This design was run with a modified .lib file in place of the original IHP SG13G2 PDK's. Gate delays, capacitances and power were changed (see the excerpt below), so these are not the results of the original IHP SG13G2. The PDK's .lef, .gds and wire RC files are unchanged.

==> src/rtl/proc_mem_arb_pkg.sv <==
// Shared types and constants for the instruction/data memory arbiter.
package proc_mem_arb_pkg;

  typedef enum logic [1:0] {
    OWNER_NONE   = 2'd0,
    OWNER_IMEM   = 2'd1,
    OWNER_DREAD  = 2'd2,
    OWNER_DWRITE = 2'd3
  } owner_e;

  localparam logic MEMREQ_READ  = 1'b0;
  localparam logic MEMREQ_WRITE = 1'b1;

endpackage

==> src/rtl/proc_mem_arb_resp.sv <==
// Remembers who owns the in-flight memory access and steers the returning
// data to that requester one cycle later.
module proc_mem_arb_resp
  import proc_mem_arb_pkg::*;
(
  input  logic        clk_i,
  input  logic        rst_i,
  input  logic        gnt_imem_i,
  input  logic        gnt_dmem_i,
  input  logic        dmem_type_i,
  input  logic [31:0] memresp_rdata_i,
  output logic        imemresp_val_o,
  output logic [31:0] imemresp_data_o,
  output logic        dmemresp_val_o,
  output logic [31:0] dmemresp_rdata_o
);

  owner_e owner_q, owner_d;

  always_comb begin
    owner_d = OWNER_NONE;
    if (gnt_imem_i) begin
      owner_d = OWNER_IMEM;
    end else if (gnt_dmem_i) begin
      owner_d = (dmem_type_i == MEMREQ_WRITE) ? OWNER_DWRITE : OWNER_DREAD;
    end
  end

  always_ff @(posedge clk_i) begin
    if (rst_i) begin
      owner_q <= OWNER_NONE;
    end else begin
      owner_q <= owner_d;
    end
  end

  // Gating on rst_i drops a response whose request was accepted just before reset.
  always_comb begin
    imemresp_val_o   = 1'b0;
    imemresp_data_o  = '0;
    dmemresp_val_o   = 1'b0;
    dmemresp_rdata_o = '0;
    if (!rst_i) begin
      unique case (owner_q)
        OWNER_IMEM: begin
          imemresp_val_o  = 1'b1;
          imemresp_data_o = memresp_rdata_i;
        end
        OWNER_DREAD: begin
          dmemresp_val_o   = 1'b1;
          dmemresp_rdata_o = memresp_rdata_i;
        end
        OWNER_DWRITE: begin
          dmemresp_val_o = 1'b1;
        end
        default: ;
      endcase
    end
  end

endmodule

==> src/rtl/proc_mem_arb.sv <==
// Arbitrates one single-ported, 1-cycle-latency memory between the fetch and
// data ports; data wins conflicts unless fetch has been starved too long.
module proc_mem_arb
  import proc_mem_arb_pkg::*;
#(
  parameter int unsigned STARVE_LIMIT = 4,
  parameter int unsigned CNT_W        = 16
)(
  input  logic             clk,
  input  logic             rst,
  input  logic             imemreq_val,
  output logic             imemreq_rdy,
  input  logic [31:0]      imemreq_addr,
  output logic             imemresp_val,
  output logic [31:0]      imemresp_data,
  input  logic             dmemreq_val,
  output logic             dmemreq_rdy,
  input  logic             dmemreq_type,
  input  logic [31:0]      dmemreq_addr,
  input  logic [31:0]      dmemreq_wdata,
  output logic             dmemresp_val,
  output logic [31:0]      dmemresp_rdata,
  output logic             memreq_val,
  output logic             memreq_type,
  output logic [31:0]      memreq_addr,
  output logic [31:0]      memreq_wdata,
  input  logic [31:0]      memresp_rdata,
  output logic [CNT_W-1:0] conflict_count
);

  localparam logic [3:0] STARVE_MAX = 4'(STARVE_LIMIT);

  logic             gnt_imem;
  logic             gnt_dmem;
  logic             conflict;
  logic [3:0]       starve_q, starve_d;
  logic [CNT_W-1:0] cnt_q, cnt_d;

  assign conflict = imemreq_val && dmemreq_val;

  always_comb begin
    gnt_imem = 1'b0;
    gnt_dmem = 1'b0;
    if (!rst) begin
      if (imemreq_val && (!dmemreq_val || (starve_q == STARVE_MAX))) begin
        gnt_imem = 1'b1;
      end else if (dmemreq_val) begin
        gnt_dmem = 1'b1;
      end
    end
  end

  assign imemreq_rdy = gnt_imem;
  assign dmemreq_rdy = gnt_dmem;

  always_comb begin
    memreq_val   = 1'b0;
    memreq_type  = MEMREQ_READ;
    memreq_addr  = '0;
    memreq_wdata = '0;
    if (gnt_imem) begin
      memreq_val  = 1'b1;
      memreq_addr = imemreq_addr;
    end else if (gnt_dmem) begin
      memreq_val   = 1'b1;
      memreq_type  = dmemreq_type;
      memreq_addr  = dmemreq_addr;
      memreq_wdata = dmemreq_wdata;
    end
  end

  // Denial run length of a waiting fetch; reaching STARVE_MAX forces the next grant.
  always_comb begin
    starve_d = '0;
    if (imemreq_val && !gnt_imem) begin
      starve_d = (starve_q == STARVE_MAX) ? starve_q : starve_q + 4'd1;
    end
  end

  always_comb begin
    cnt_d = cnt_q;
    if (conflict && (cnt_q != '1)) begin
      cnt_d = cnt_q + CNT_W'(1);
    end
  end

  always_ff @(posedge clk) begin
    if (rst) begin
      starve_q <= '0;
      cnt_q    <= '0;
    end else begin
      starve_q <= starve_d;
      cnt_q    <= cnt_d;
    end
  end

  assign conflict_count = cnt_q;

  proc_mem_arb_resp u_resp (
    .clk_i            (clk),
    .rst_i            (rst),
    .gnt_imem_i       (gnt_imem),
    .gnt_dmem_i       (gnt_dmem),
    .dmem_type_i      (dmemreq_type),
    .memresp_rdata_i  (memresp_rdata),
    .imemresp_val_o   (imemresp_val),
    .imemresp_data_o  (imemresp_data),
    .dmemresp_val_o   (dmemresp_val),
    .dmemresp_rdata_o (dmemresp_rdata)
  );

endmodule

==> config.mk <==
export PLATFORM = ihp-sg13g2
export DESIGN_NAME = proc_mem_arb
export DESIGN_NICKNAME = d
export VERILOG_FILES = /design/src/rtl/proc_mem_arb_pkg.sv /design/src/rtl/proc_mem_arb_resp.sv /design/src/rtl/proc_mem_arb.sv
export SDC_FILE = /design/constraint.sdc
export NUM_CORES = 1
export LEC_CHECK = 0
export BUFFER_PORTS_ARGS = -buffer_cell sg13g2_buf_1
export CAP_MARGIN = 20
export CORE_MARGIN = 25
export CORE_UTILIZATION = 41
export CTS_CLUSTER_DIAMETER = 50
export CTS_CLUSTER_SIZE = 5
export DETAILED_ROUTE_END_ITERATION = 8
export LIB_FILES = /design/modified/sg13g2_stdcell_typ_1p20V_25C.lib
export PLACE_DENSITY = 0.87
export SLEW_MARGIN = 10
export SYNTH_ARGS = -nofsm -noshare
export SYNTH_HDL_FRONTEND = slang
export SYNTH_HIERARCHICAL = 1
export SYNTH_SLANG_ARGS = --single-unit
export TNS_END_PERCENT = 50
==> constraint.sdc <==
create_clock -name clk -period 1.09 [get_ports clk]
set_input_delay 0.218 -clock clk [delete_from_list [all_inputs] [get_ports clk]]
set_output_delay 0.218 -clock clk [all_outputs]
set_load 0.03 [all_outputs]
==> ihp-sg13g2_excerpts/config.mk <==
# Excerpt of ihp-sg13g2/config.mk
# A value set with ?= is a default, which the design's own settings replace.
export DONT_USE_CELLS += \
sg13g2_lgcp_1 \
sg13g2_sighold \
sg13g2_slgcp_1 \
sg13g2_dfrbp_2
export IO_PLACER_V ?= Metal2
export IO_PLACER_H ?= Metal3
export CORE_MARGIN ?= 17.5
export PLACE_DENSITY ?= 0.65
export MIN_ROUTING_LAYER    ?= Metal2
export MAX_ROUTING_LAYER    ?= Metal5
==> ihp-sg13g2_excerpts/tech.lef <==
# Excerpt of ihp-sg13g2/lef/sg13g2_tech.lef
LAYER Metal2
  TYPE ROUTING ;
  DIRECTION VERTICAL ;
  PITCH 0.48 ;
  WIDTH 0.20 ;
END Metal2
LAYER Metal3
  TYPE ROUTING ;
  DIRECTION HORIZONTAL ;
  PITCH 0.42 ;
  WIDTH 0.20 ;
END Metal3
LAYER Metal4
  TYPE ROUTING ;
  DIRECTION VERTICAL ;
  PITCH 0.48 ;
  WIDTH 0.20 ;
END Metal4
LAYER Metal5
  TYPE ROUTING ;
  DIRECTION HORIZONTAL ;
  PITCH 0.42 ;
  WIDTH 0.20 ;
END Metal5
# Excerpt of ihp-sg13g2/lef/sg13g2_stdcell.lef
SITE CoreSite
  CLASS CORE ;
  SIZE 0.48 BY 3.78 ;
END CoreSite
==> ihp-sg13g2_excerpts/setRC.tcl <==
# Excerpt of ihp-sg13g2/setRC.tcl
# Resistance in kohm and capacitance in pF, per um of wire. Final timing uses extracted values instead.
set_layer_rc -layer Metal2 -resistance 2.53519E-03 -capacitance 1.69121E-04
set_layer_rc -layer Metal3 -resistance 1.54329E-03 -capacitance 1.82832E-04
set_layer_rc -layer Metal4 -resistance 6.31424E-04 -capacitance 1.66454E-04
set_layer_rc -layer Metal5 -resistance 6.84051E-04 -capacitance 8.57431E-05
set_wire_rc -signal -resistance 2.07259E-03 -capacitance 1.73072E-04
set_wire_rc -clock -resistance 2.48603E-03 -capacitance 1.44812E-04
==> ihp-sg13g2_excerpts/modified/cells.lib <==
/* Modified .lib (not the original IHP SG13G2 values) */
/* Excerpt of the modified library that the flow read. Cells: for some kinds of gate, the type with
   the most instances after synthesis. It also covers part of the worst setup path after layout.
   Some of that path's arcs have their delay table, with only the index points near the path's slews
   and loads. The other tables are samples, cut to their first index points. Everything else is left
   out. */
/* /design/modified/sg13g2_stdcell_typ_1p20V_25C.lib (modified) */
library (sg13g2_stdcell_typ_1p20V_25C) {
  delay_model : table_lookup;
  capacitive_load_unit (1,pf);
  leakage_power_unit : "1pW";
  time_unit : "1ns";
  voltage_unit : "1V";
  input_threshold_pct_fall : 50;
  input_threshold_pct_rise : 50;
  nom_voltage : 1.2;
  output_threshold_pct_fall : 50;
  output_threshold_pct_rise : 50;
  slew_lower_threshold_pct_fall : 20;
  slew_lower_threshold_pct_rise : 20;
  slew_upper_threshold_pct_fall : 80;
  slew_upper_threshold_pct_rise : 80;
  power_lut_template (POWER_7x7ds1) {
    variable_1 : input_transition_time;
    variable_2 : total_output_net_capacitance;
  }
  lu_table_template (TIMING_DELAY_7x7ds1) {
    variable_1 : input_net_transition;
    variable_2 : total_output_net_capacitance;
  }
  power_lut_template (passive_POWER_7x1ds1) {
    variable_1 : input_transition_time;
  }
  cell (sg13g2_a21oi_1) {
    area : 9.072;
    cell_leakage_power : 73.2653;
    pin (Y) {
      direction : "output";
      function : "!((A1*A2)+B1)";
      timing () {
        related_pin : "A1";
        timing_sense : negative_unate;
        timing_type : combinational;
        cell_rise (TIMING_DELAY_7x7ds1) {
          index_1 ("0.0186, 0.0966, 0.174");
          index_2 ("0.001, 0.0234");
          values ( \
            "0.0314298, 0.119731", \
            "0.048674, 0.141479", \
            "0.0581135, 0.159763" \
          );
        }
      }
    }
    pin (A1) {
      direction : "input";
      capacitance : 0.00304406;
      rise_capacitance : 0.00301578;
      fall_capacitance : 0.00307234;
    }
    pin (A2) {
      direction : "input";
      capacitance : 0.00307998;
      rise_capacitance : 0.00312678;
      fall_capacitance : 0.00303319;
    }
    pin (B1) {
      direction : "input";
      capacitance : 0.00290707;
      rise_capacitance : 0.00297829;
      fall_capacitance : 0.00283587;
    }
  }
  cell (sg13g2_and2_1) {
    area : 9.072;
    cell_leakage_power : 93.5748;
    pin (X) {
      direction : "output";
      function : "(A*B)";
      timing () {
        related_pin : "A";
        timing_sense : positive_unate;
        timing_type : combinational;
        cell_rise (TIMING_DELAY_7x7ds1) {
          index_1 ("0.0186, 0.0966");
          index_2 ("0.001, 0.0234, 0.039");
          values ( \
            "0.0457453, 0.0932066, 0.123362", \
            "0.0679562, 0.116089, 0.146192" \
          );
        }
      }
    }
    pin (A) {
      direction : "input";
      capacitance : 0.00195777;
      rise_capacitance : 0.00195916;
      fall_capacitance : 0.00195637;
    }
    pin (B) {
      direction : "input";
      capacitance : 0.00195281;
      rise_capacitance : 0.00199391;
      fall_capacitance : 0.00191171;
    }
  }
  cell (sg13g2_buf_1) {
    area : 7.2576;
    cell_leakage_power : 59.5712;
    pin (X) {
      direction : "output";
      function : "A";
    }
    pin (A) {
      direction : "input";
      capacitance : 0.00169754;
      rise_capacitance : 0.00171955;
      fall_capacitance : 0.00167554;
    }
  }
  cell (sg13g2_buf_2) {
    area : 9.072;
    pin (X) {
      direction : "output";
      function : "A";
      timing () {
        related_pin : "A";
        timing_sense : positive_unate;
        timing_type : combinational;
        cell_rise (TIMING_DELAY_7x7ds1) {
          index_1 ("0.0186, 0.0966");
          index_2 ("0.001, 0.0468");
          values ( \
            "0.0437333, 0.0984376", \
            "0.0729366, 0.128484" \
          );
        }
      }
    }
    pin (A) {
      direction : "input";
      capacitance : 0.00196444;
      rise_capacitance : 0.00199725;
      fall_capacitance : 0.00193164;
    }
  }
  cell (sg13g2_buf_8) {
    area : 23.5872;
    pin (X) {
      direction : "output";
      function : "A";
      timing () {
        related_pin : "A";
        timing_sense : positive_unate;
        timing_type : combinational;
        cell_fall (TIMING_DELAY_7x7ds1) {
          index_1 ("0.0186, 0.0966");
          index_2 ("0.001, 0.1872, 0.312");
          values ( \
            "0.0491718, 0.100296, 0.128156", \
            "0.0781544, 0.130222, 0.158129" \
          );
        }
      }
    }
    pin (A) {
      direction : "input";
      capacitance : 0.00642433;
      rise_capacitance : 0.00653164;
      fall_capacitance : 0.00631704;
    }
  }
  cell (sg13g2_dfrbpq_1) {
    area : 48.9888;
    cell_leakage_power : 301.204;
    pin (Q) {
      direction : "output";
      function : "IQ";
    }
    pin (CLK) {
      direction : "input";
      capacitance : 0.00196647;
      rise_capacitance : 0.00210824;
      fall_capacitance : 0.00180108;
      internal_power () {
        rise_power (passive_POWER_7x1ds1) {
          index_1 ("0.0186, 0.0966");
          values ( \
            "0.00894791, 0.00863501" \
          );
        }
      }
    }
    pin (D) {
      direction : "input";
      capacitance : 0.00100793;
      rise_capacitance : 0.00100077;
      fall_capacitance : 0.0010151;
    }
    pin (RESET_B) {
      direction : "input";
      capacitance : 0.00361153;
      rise_capacitance : 0.00361858;
      fall_capacitance : 0.00360565;
    }
    ff (IQ,IQN) {
      clear : "RESET_B'";
      clocked_on : "CLK";
      next_state : "D";
    }
  }
  cell (sg13g2_dfrbpq_2) {
    area : 50.8032;
    pin (Q) {
      direction : "output";
      function : "IQ";
      timing () {
        related_pin : "CLK";
        timing_sense : non_unate;
        timing_type : rising_edge;
        cell_fall (TIMING_DELAY_7x7ds1) {
          index_1 ("0.0186, 0.0966");
          index_2 ("0.001, 0.0468");
          values ( \
            "0.176804, 0.242919", \
            "0.216635, 0.282674" \
          );
        }
      }
    }
    pin (CLK) {
      direction : "input";
      capacitance : 0.00197313;
      rise_capacitance : 0.00211514;
      fall_capacitance : 0.00180745;
    }
    pin (D) {
      direction : "input";
      capacitance : 0.00101053;
      rise_capacitance : 0.00100346;
      fall_capacitance : 0.0010176;
    }
    pin (RESET_B) {
      direction : "input";
      capacitance : 0.00364281;
      rise_capacitance : 0.00365017;
      fall_capacitance : 0.00363668;
    }
    ff (IQ,IQN) {
      clear : "RESET_B'";
      clocked_on : "CLK";
      next_state : "D";
    }
  }
  cell (sg13g2_inv_1) {
    area : 5.4432;
    cell_leakage_power : 64.2633;
    pin (Y) {
      direction : "output";
      function : "!(A)";
      timing () {
        related_pin : "A";
        timing_sense : negative_unate;
        timing_type : combinational;
        cell_rise (TIMING_DELAY_7x7ds1) {
          index_1 ("0.0186, 0.0966, 0.174");
          index_2 ("0.001, 0.0234, 0.039");
          values ( \
            "0.0172743, 0.0713134, 0.107635", \
            "0.0334601, 0.106998, 0.144767", \
            "0.0415458, 0.135265, 0.177439" \
          );
        }
      }
      internal_power () {
        related_pin : "A";
        rise_power (POWER_7x7ds1) {
          index_1 ("0.0186, 0.0966");
          index_2 ("0.001, 0.0234, 0.039");
          values ( \
            "0.00126025, 0.0016206, 0.00161564", \
            "0.00125987, 0.00142001, 0.00148363" \
          );
        }
      }
    }
    pin (A) {
      direction : "input";
      capacitance : 0.00255203;
      rise_capacitance : 0.00259809;
      fall_capacitance : 0.00250598;
    }
  }
  cell (sg13g2_mux2_1) {
    area : 18.144;
    cell_leakage_power : 137.95;
    pin (X) {
      direction : "output";
      function : "(!S*A0)+(S*A1)";
      timing () {
        related_pin : "A0";
        timing_sense : positive_unate;
        timing_type : combinational;
        cell_rise (TIMING_DELAY_7x7ds1) {
          index_1 ("0.0186, 0.0966");
          index_2 ("0.001, 0.0234, 0.039");
          values ( \
            "0.0521009, 0.0986729, 0.127947", \
            "0.0755211, 0.122313, 0.15165" \
          );
        }
      }
    }
    pin (A0) {
      direction : "input";
      capacitance : 0.00239127;
      rise_capacitance : 0.00242779;
      fall_capacitance : 0.00235475;
    }
    pin (A1) {
      direction : "input";
      capacitance : 0.00248076;
      rise_capacitance : 0.00251713;
      fall_capacitance : 0.0024444;
    }
    pin (S) {
      direction : "input";
      capacitance : 0.00434327;
      rise_capacitance : 0.00438307;
      fall_capacitance : 0.00430347;
    }
  }
  cell (sg13g2_nand3_1) {
    area : 9.072;
    cell_leakage_power : 85.4411;
    pin (Y) {
      direction : "output";
      function : "!(A*B*C)";
      timing () {
        related_pin : "A";
        timing_sense : negative_unate;
        timing_type : combinational;
        cell_rise (TIMING_DELAY_7x7ds1) {
          index_1 ("0.0186, 0.0966, 0.174");
          index_2 ("0.001, 0.0234, 0.039");
          values ( \
            "0.0187016, 0.0652527, 0.096817", \
            "0.0359848, 0.0966286, 0.129208", \
            "0.044561, 0.121562, 0.157895" \
          );
        }
      }
    }
    pin (A) {
      direction : "input";
      capacitance : 0.00230382;
      rise_capacitance : 0.00233259;
      fall_capacitance : 0.00227504;
    }
    pin (B) {
      direction : "input";
      capacitance : 0.00240759;
      rise_capacitance : 0.00249193;
      fall_capacitance : 0.00232326;
    }
    pin (C) {
      direction : "input";
      capacitance : 0.00238334;
      rise_capacitance : 0.0024802;
      fall_capacitance : 0.00228647;
    }
  }
  cell (sg13g2_nor4_1) {
    area : 10.8864;
    cell_leakage_power : 69.8333;
    pin (Y) {
      direction : "output";
      function : "!(A+B+C+D)";
      internal_power () {
        related_pin : "D";
        rise_power (POWER_7x7ds1) {
          index_1 ("0.0186, 0.0966, 0.174");
          index_2 ("0.001, 0.0234, 0.039");
          values ( \
            "0.00541976, 0.00588132, 0.0058637", \
            "0.00516559, 0.00553354, 0.00557966", \
            "0.0053173, 0.00543025, 0.00548142" \
          );
        }
      }
    }
    pin (A) {
      direction : "input";
      capacitance : 0.00274781;
      rise_capacitance : 0.00271621;
      fall_capacitance : 0.0027794;
    }
    pin (B) {
      direction : "input";
      capacitance : 0.00276276;
      rise_capacitance : 0.00275436;
      fall_capacitance : 0.00277115;
    }
    pin (C) {
      direction : "input";
      capacitance : 0.00273454;
      rise_capacitance : 0.00274728;
      fall_capacitance : 0.0027218;
    }
    pin (D) {
      direction : "input";
      capacitance : 0.00260598;
      rise_capacitance : 0.0026905;
      fall_capacitance : 0.00252147;
    }
  }
  cell (sg13g2_nor4_2) {
    area : 21.7728;
    pin (Y) {
      direction : "output";
      function : "!(A+B+C+D)";
      timing () {
        related_pin : "B";
        timing_sense : negative_unate;
        timing_type : combinational;
        cell_rise (TIMING_DELAY_7x7ds1) {
          index_1 ("0.0186, 0.0966");
          index_2 ("0.001, 0.0468");
          values ( \
            "0.0925697, 0.331652", \
            "0.114642, 0.35488" \
          );
        }
      }
    }
    pin (A) {
      direction : "input";
      capacitance : 0.00529817;
      rise_capacitance : 0.00523696;
      fall_capacitance : 0.00535937;
    }
    pin (B) {
      direction : "input";
      capacitance : 0.00525979;
      rise_capacitance : 0.00524383;
      fall_capacitance : 0.00527574;
    }
    pin (C) {
      direction : "input";
      capacitance : 0.0052183;
      rise_capacitance : 0.00524414;
      fall_capacitance : 0.00519245;
    }
    pin (D) {
      direction : "input";
      capacitance : 0.00509125;
      rise_capacitance : 0.00526119;
      fall_capacitance : 0.00492132;
    }
  }
  cell (sg13g2_o21ai_1) {
    area : 9.072;
    cell_leakage_power : 63.32;
    pin (Y) {
      direction : "output";
      function : "!((A1+A2)*B1)";
      timing () {
        related_pin : "A2";
        timing_sense : negative_unate;
        timing_type : combinational;
        cell_rise (TIMING_DELAY_7x7ds1) {
          index_1 ("0.0186, 0.0966");
          index_2 ("0.001, 0.0234");
          values ( \
            "0.0479567, 0.177418", \
            "0.0720759, 0.206633" \
          );
        }
      }
    }
    pin (A1) {
      direction : "input";
      capacitance : 0.00333783;
      rise_capacitance : 0.00342954;
      fall_capacitance : 0.00324613;
    }
    pin (A2) {
      direction : "input";
      capacitance : 0.00330719;
      rise_capacitance : 0.00349226;
      fall_capacitance : 0.00312212;
    }
    pin (B1) {
      direction : "input";
      capacitance : 0.00317753;
      rise_capacitance : 0.00326662;
      fall_capacitance : 0.00308844;
    }
  }
  cell (sg13g2_or2_1) {
    area : 9.072;
    cell_leakage_power : 87.3202;
    pin (X) {
      direction : "output";
      function : "(A+B)";
      timing () {
        related_pin : "A";
        timing_sense : positive_unate;
        timing_type : combinational;
        cell_rise (TIMING_DELAY_7x7ds1) {
          index_1 ("0.0186, 0.0966");
          index_2 ("0.001, 0.0234, 0.039");
          values ( \
            "0.0670764, 0.145586, 0.197271", \
            "0.111301, 0.190433, 0.242182" \
          );
        }
      }
    }
    pin (A) {
      direction : "input";
      capacitance : 0.0025675;
      rise_capacitance : 0.00255767;
      fall_capacitance : 0.00257732;
    }
    pin (B) {
      direction : "input";
      capacitance : 0.002389;
      rise_capacitance : 0.00244292;
      fall_capacitance : 0.00233508;
    }
  }
  cell (sg13g2_tiehi) {
    area : 7.2576;
    cell_leakage_power : 54.5821;
    pin (L_HI) {
      direction : "output";
      function : "1";
    }
  }
  cell (sg13g2_xnor2_1) {
    area : 14.5152;
    cell_leakage_power : 103.227;
    pin (Y) {
      direction : "output";
      function : "!(A^B)";
      timing () {
        related_pin : "A";
        timing_sense : non_unate;
        timing_type : combinational;
        cell_rise (TIMING_DELAY_7x7ds1) {
          index_1 ("0.0186, 0.0966, 0.174");
          index_2 ("0.001, 0.0234");
          values ( \
            "0.0533082, 0.182687", \
            "0.080299, 0.214211", \
            "0.0970663, 0.24144" \
          );
        }
      }
    }
    pin (A) {
      direction : "input";
      capacitance : 0.00590288;
      rise_capacitance : 0.00593773;
      fall_capacitance : 0.00586803;
    }
    pin (B) {
      direction : "input";
      capacitance : 0.00534273;
      rise_capacitance : 0.00536509;
      fall_capacitance : 0.00532036;
    }
  }
}
The following results are with the modified .lib, not the original.
* Word-level counts from Yosys, hierarchy flattened
Cells that the tools add are included.
** Word-level totals
- Flip-flop bits (word level) :: 22
- Bits in latches :: 0
- RAM bits :: 0
- ROM bits :: 0
- Input port bits :: 133
- Output and inout port bits :: 150
- Logic and storage cells :: 47
- Memories :: 0
** Cells by class
- $add $sub $neg :: 2
- Multiply operators :: 0
- Divide/modulo/power cells :: 0
- Order comparisons :: 0
- Eq/ne operators :: 5
- Shift operators :: 0
- Muxes and demuxes :: 24
- Bitwise operators :: 2
- Reduce and logical (&&, ||, !) cells :: 10
** Operators by type and width (count)
- 32-bit 2-to-1 mux :: 8
- 16-bit by 1-bit adder with 16-bit output (second input constant) :: 1
- 1-bit 2-to-1 mux :: 16
- 16-bit != test (second input constant) :: 1
- 4-bit by 1-bit adder with 4-bit output (second input constant) :: 1
- 2-bit == test (second input constant) :: 2
- 4-bit by 3-bit == test with 1-bit output (second input constant) :: 1
- 1-bit logical AND :: 4
- 2-bit OR reduction :: 2
- 3-bit OR reduction :: 1
- 2-bit by 1-bit == test with 1-bit output (second input constant) :: 1
- 1-bit zero test :: 2
- 1-bit inverter :: 2
- 1-bit logical OR :: 1

* Depth between registers and ports, before layout
- Depth in word-level cells :: 9
- Mapped depth :: 8
- Mapped depth without buffers :: 6

* Modules after synthesis
Netlist, hierarchy kept.
** Modules (own cells, without submodules)
- proc_mem_arb :: times used 1, cells an instance 276, area each 3235.1 um^2, seq. area each 979.8 um^2
- proc_mem_arb_resp :: times used 1, cells an instance 126, area each 1600.3 um^2, seq. area each 98.0 um^2

* Least setup slack after synthesis
OpenSTA, ideal clock, no wires.
- Path type :: register to output
- Start point :: register starve_q[0]
- End point :: output memreq_addr[10]
- Arrival time :: 0.880 ns
- Data required time :: 0.872 ns
- Setup slack :: -0.008 ns
- Stages on the path, launching flop included :: 6
- Buffers on the path :: 2
- Path through :: dfrbpq_1 -> nor4_1 -> o21ai_1 -> buf_1 -> buf_1 -> o21ai_1
** Between the ends
- Word-level cells in the longest chain between the ends :: 7
- Elaborated cells between the ends (all ways) :: 9
- Classes of those cells :: eq/ne (1); mux (6); reduce/logical (2)
** Ends and longest elaborated chain
- from (decl) :: line proc_mem_arb.sv:36 : logic [3:0] starve_q, starve_d;
- from (signal assigned) :: line proc_mem_arb.sv:92 : starve_q <= starve_d;
- 4-bit by 3-bit == test with 1-bit output * :: line proc_mem_arb.sv:45 : if (imemreq_val && (!dmemreq_val || (starve_q == STARVE_MAX))) begin
- 1-bit logical OR * :: line proc_mem_arb.sv:45
- 1-bit logical AND * :: line proc_mem_arb.sv:45
- 1-bit 2-to-1 mux :: line proc_mem_arb.sv:45
- 1-bit 2-to-1 mux :: line proc_mem_arb.sv:44 : if (!rst) begin
- 32-bit 2-to-1 mux :: line proc_mem_arb.sv:64 : end else if (gnt_dmem) begin
- 32-bit 2-to-1 mux * :: line proc_mem_arb.sv:61 : if (gnt_imem) begin
- to (decl) :: line proc_mem_arb.sv:25 : output logic [31:0] memreq_addr,
Mark *: on every way between the ends. The rest lies on a longest branch, timed or not.

* Worst setup path after layout
- Start point :: register starve_q[3]
- End point :: output memreq_addr[28]
Same word-level chain as after synthesis.

* Cells and area after synthesis, for the excerpt's cell types
** Instances and area
- inv_1 :: count 77, area 419.1 um^2
- nand3_1 :: count 39, area 353.8 um^2
- and2_1 :: count 36, area 326.6 um^2
- o21ai_1 :: count 35, area 317.5 um^2
- nor4_1 :: count 34, area 370.1 um^2
- dfrbpq_1 :: count 22, area 1077.8 um^2
- buf_1 :: count 19, area 137.9 um^2
- a21oi_1 :: count 9, area 81.6 um^2
- mux2_1 :: count 7, area 127.0 um^2
- buf_2 :: count 6, area 54.4 um^2
- nor4_2 :: count 4, area 87.1 um^2
- buf_8 :: count 2, area 47.2 um^2
- xnor2_1 :: count 2, area 29.0 um^2
- tiehi :: count 2, area 14.5 um^2
- or2_1 :: count 1, area 9.1 um^2
- other types (14) :: count 107, area 1382.6 um^2
- all cells :: count 402, area 4835.4 um^2

* Slew, load and delay along the final worst setup path
Loads are pin plus wire capacitance. Wire resistance can move a delay away from a plain table lookup.
** Launch
- Path type :: register to output
- Clock arrival at the launching flip-flop :: 0.1388 ns
** Arc by arc
- dfrbpq_2 :: pins CLK to Q, edge in and out rise to fall, input wire delay 0.0000 ns, input transition 0.0327 ns, fanout 2, output load 0.0132 pF, arc delay 0.2016 ns, arrival at the output 0.3404 ns
- nor4_2 :: pins B to Y, edge in and out fall to rise, input wire delay 0.0003 ns, input transition 0.0355 ns, fanout 2, output load 0.0100 pF, arc delay 0.1443 ns, arrival at the output 0.4850 ns
- o21ai_1 :: pins A2 to Y, edge in and out rise to fall, input wire delay 0.0002 ns, input transition 0.1233 ns, fanout 4, output load 0.0127 pF, arc delay 0.1026 ns, arrival at the output 0.5878 ns
- buf_2 :: pins A to X, edge in and out fall to fall, input wire delay 0.0002 ns, input transition 0.0756 ns, fanout 6, output load 0.0240 pF, arc delay 0.0926 ns, arrival at the output 0.6806 ns
- buf_8 :: pins A to X, edge in and out fall to fall, input wire delay 0.0002 ns, input transition 0.0386 ns, fanout 5, output load 0.0223 pF, arc delay 0.0624 ns, arrival at the output 0.7432 ns
- o21ai_1 :: pins A2 to Y, edge in and out fall to rise, input wire delay 0.0002 ns, input transition 0.0189 ns, fanout 1, output load 0.0074 pF, arc delay 0.0850 ns, arrival at the output 0.8283 ns
- buf_2 :: pins A to X, edge in and out rise to rise, input wire delay 0.0001 ns, input transition 0.0859 ns, fanout 1, output load 0.0350 pF, arc delay 0.1095 ns, arrival at the output 0.9380 ns
** End of the path
- Arrival time :: 0.9387 ns
- Data required time :: 0.8720 ns
- Setup slack :: -0.0667 ns

The following results are with the modified .lib, not the original.
==> impl_metrics.toml <==
[outcome]
status = "complete, but fails checks"
failed_checks = "negative setup slack"

[job]
maxCapViolations = 0

[detailed_routing]
wirelength_per_cell_um = 28.9
route.final.wire_length_mm = 21.8
dr_total_vias = 4176
drtIter0Drc = 331
ant_nets = 0
via_per_inst = 5.53
drt-pass1-iter-count = 5
remaining_drcs = 0

[setup_path]
worstReg2RegStart = "conflict_count[7]"
reg2reg_to = "conflict_count[5]"
cp-end-kind = "output pin"
required_ps = 870
timing.critical_path.arrival_ps = 940
worstSetupPathType = "flip-flop to output pin"
worstRegToRegCells = 4
worst-path-max-fanout = 6
setup.reg_to_reg.worst_slack_ps = 90
startpoint_type_of_the_worst_setup_path = "flip-flop"

[die]
die_height_um = 159
die_width_um = 159
initial_core_util_pct = 42.3
design.core.area_um2 = 11400
well_tap_count = 0
die_area_um2 = 25200
top_level_ports = 283
number_of_standard_cell_rows_in_the_floorplan = 28

[hold_path]
hp-start = "dmemreq_type"
worstHoldPathCells = 3
hold_class = "primary input to flip-flop"
min_to = "u_resp/owner_q[0]"

[yosys]
synth_warnings = 4
netlist-cell-type-count = 29
synthDominantAreaCellType = "sg13g2_dfrbpq_1"
yosysSeqAreaShare_pct = 22.3
yosys.area.top_type_share_pct = 22.3
synth_area_per_cell_um2 = 12.0
netlist_top_cells_count = "sg13g2_inv_1, sg13g2_nand3_1, sg13g2_and2_1, sg13g2_o21ai_1, sg13g2_nor4_1"
netlist_top_cells_area = "sg13g2_dfrbpq_1, sg13g2_nor3_2, sg13g2_inv_1"
synth_flop_cell = "sg13g2_dfrbpq_1"
syn-cell-area_um2 = 4840
postSynthCellCount = 402
ys_ff_latch = 22
yosysMostFrequentCell = "sg13g2_inv_1"

[global_routing]
vias_in_the_first_global_route = 3837
grt_max_degree = 9
initial_antenna_violation_count = 0
grt_pass1_wl_mm = 30.9
track_usage_pct = 10.9
gr_overflow_total = 0

[timing]
timing.final.hold_violations = 0
hold_slack_ps = 246
final_min_period_over_clock_period_pct = 106
grt_setup_unrepaired = "yes"
timing.slew.headroom_pct = 91.4
fmax_mhz = 865
finalMaxSlewViolations = 0
drv_fanout = 0
finalSetupViolCount = 54
worst_tran_pin_value_ps = 215
fin_worst_skew_ps = 3.99
layout_min_cycle_time_ps = 1160
final_critical_path_setup_slack_ps = -66.7

[placement]
globalplace.congestion = 0.649
io_buffers = 282
dpl.cell_count = 740
hpwlAfterDp_mm = 18.9

[layout]
num_antenna_cells = 0
final.fill_count = 594
area.growth.synth_to_final_pct = 61.9
finalNonFillerCells = 755
drive_gt1_share_pct = 22.4
final_nets = 888

[clock_tree]
cts_tree = "done"
clock_tree.htree_level_count = 2
clkTransAtPathRegs_ps = 30
clockBufferDepth = 2
cts_hold_buffers = 0
cts.sink_count = 22
clock_insertion_delay_at_the_later_pin_of_the_skew_report_ps = 140
numCtsBuffers = 5
cts-root-buf = "sg13g2_buf_4"

[power_and_ir_drop]
ir_worst_vdd_uv = 4330
p_leak_nw = 225
power.total_w = 0.00199
power.density_nw_per_um2 = 254
-- state kept, by name, summed over array words and instances (netlist names) --
signal / cells
conflict_count: 16
starve_q: 4
u_resp/owner_q: 2
-- final cells by class --
type	count	area (µm²)	area share (%)
clock buffer	7	90.7	1.16
tie	22	160	2.04
sequential	22	1080	13.8
timing repair buffer	364	3240	41.4
multi-input combinational	262	2820	36.0
inverter	78	434	5.54
-- critical path, stage by stage, from the launching register on --
cell,delay [ps]
sg13g2_dfrbpq_2,200
sg13g2_nor4_2,140
sg13g2_o21ai_1,100
sg13g2_buf_2,90
sg13g2_buf_8,60
sg13g2_o21ai_1,80
sg13g2_buf_2,110
-- report_power, final --
part           switching (W)  internal, W
Sequential        0.00000833     0.000897
Clock               0.000152     0.000204
Combinational       0.000433     0.000296
Total               0.000594      0.00140
-- cell usage in the layout, fill, tap and decap left out, drive strengths merged --
master / instances
buf: 371
inv: 78
nor3: 44
nand3: 39
nor4: 38
and2: 36
o21ai: 35
tiehi: 22
dfrbpq: 22
nor2: 18
nand4: 10
a21oi: 9
nand2: 8
mux2: 7
and4: 4
nor2b: 4
nand3b: 3
xnor2: 2
and3: 2
xor2: 1
or2: 1
nand2b: 1
-- worst max-delay path by stage --
stage / startpoint / to / slack, ps / depth (start not counted)
global placement: dmemreq_val / memreq_wdata[6] / 30 / 9
finish: starve_q[3] / memreq_addr[28] / -70 / 6
CTS: starve_q[3] / memreq_addr[24] / -60 / 6
global route: starve_q[3] / memreq_addr[14] / -160 / 6
detailed placement: rst / imemresp_data[10] / 10 / 6
floorplan: rst / memreq_wdata[22] / 30 / 6
-- routing by layer --
layer | vias to the layer above | routed length, µm | global-route usage (%)
Metal5 | - | 2 | 0
Metal4 | 2 | 1030 | 0
Metal3 | 172 | 9180 | 16.0
Metal2 | 1954 | 11600 | 29.2
Metal1 | 2048 | - | -
-- through the flow --
| step | util [%] | area, µm² | setup WS [ps] | TNS (ps) |
|---|---|---|---|---|
| 2_1_floorplan | - | 4990 | 28.9 | 0 |
| 3_3_place_gp | 62.0 | 7080 | 33.7 | 0 |
| 3_5_place_dp | 62.0 | 7080 | 10.4 | 0 |
| 4_1_cts | 64.4 | 7360 | -58.2 | -1470 |
| 5_1_grt | 68.5 | 7830 | -157 | -6730 |
| 6_report | 68.5 | 7830 | -66.7 | -2110 |
-- cells by family after synthesis --
group,share of synthesized area (%)
simple gates,45.9
buf+inv,19.7
compound gates,8.26
flops,22.3
mux,2.63
xor+xnor,0.901
other cells,0.300
-- timing repair --
item,CTS,global route
resized for setup,67,104
setup buffers,6,2
pin swaps,5,6
endpoints found under the setup margin,70,97
(Power assumes the default switching activity.)
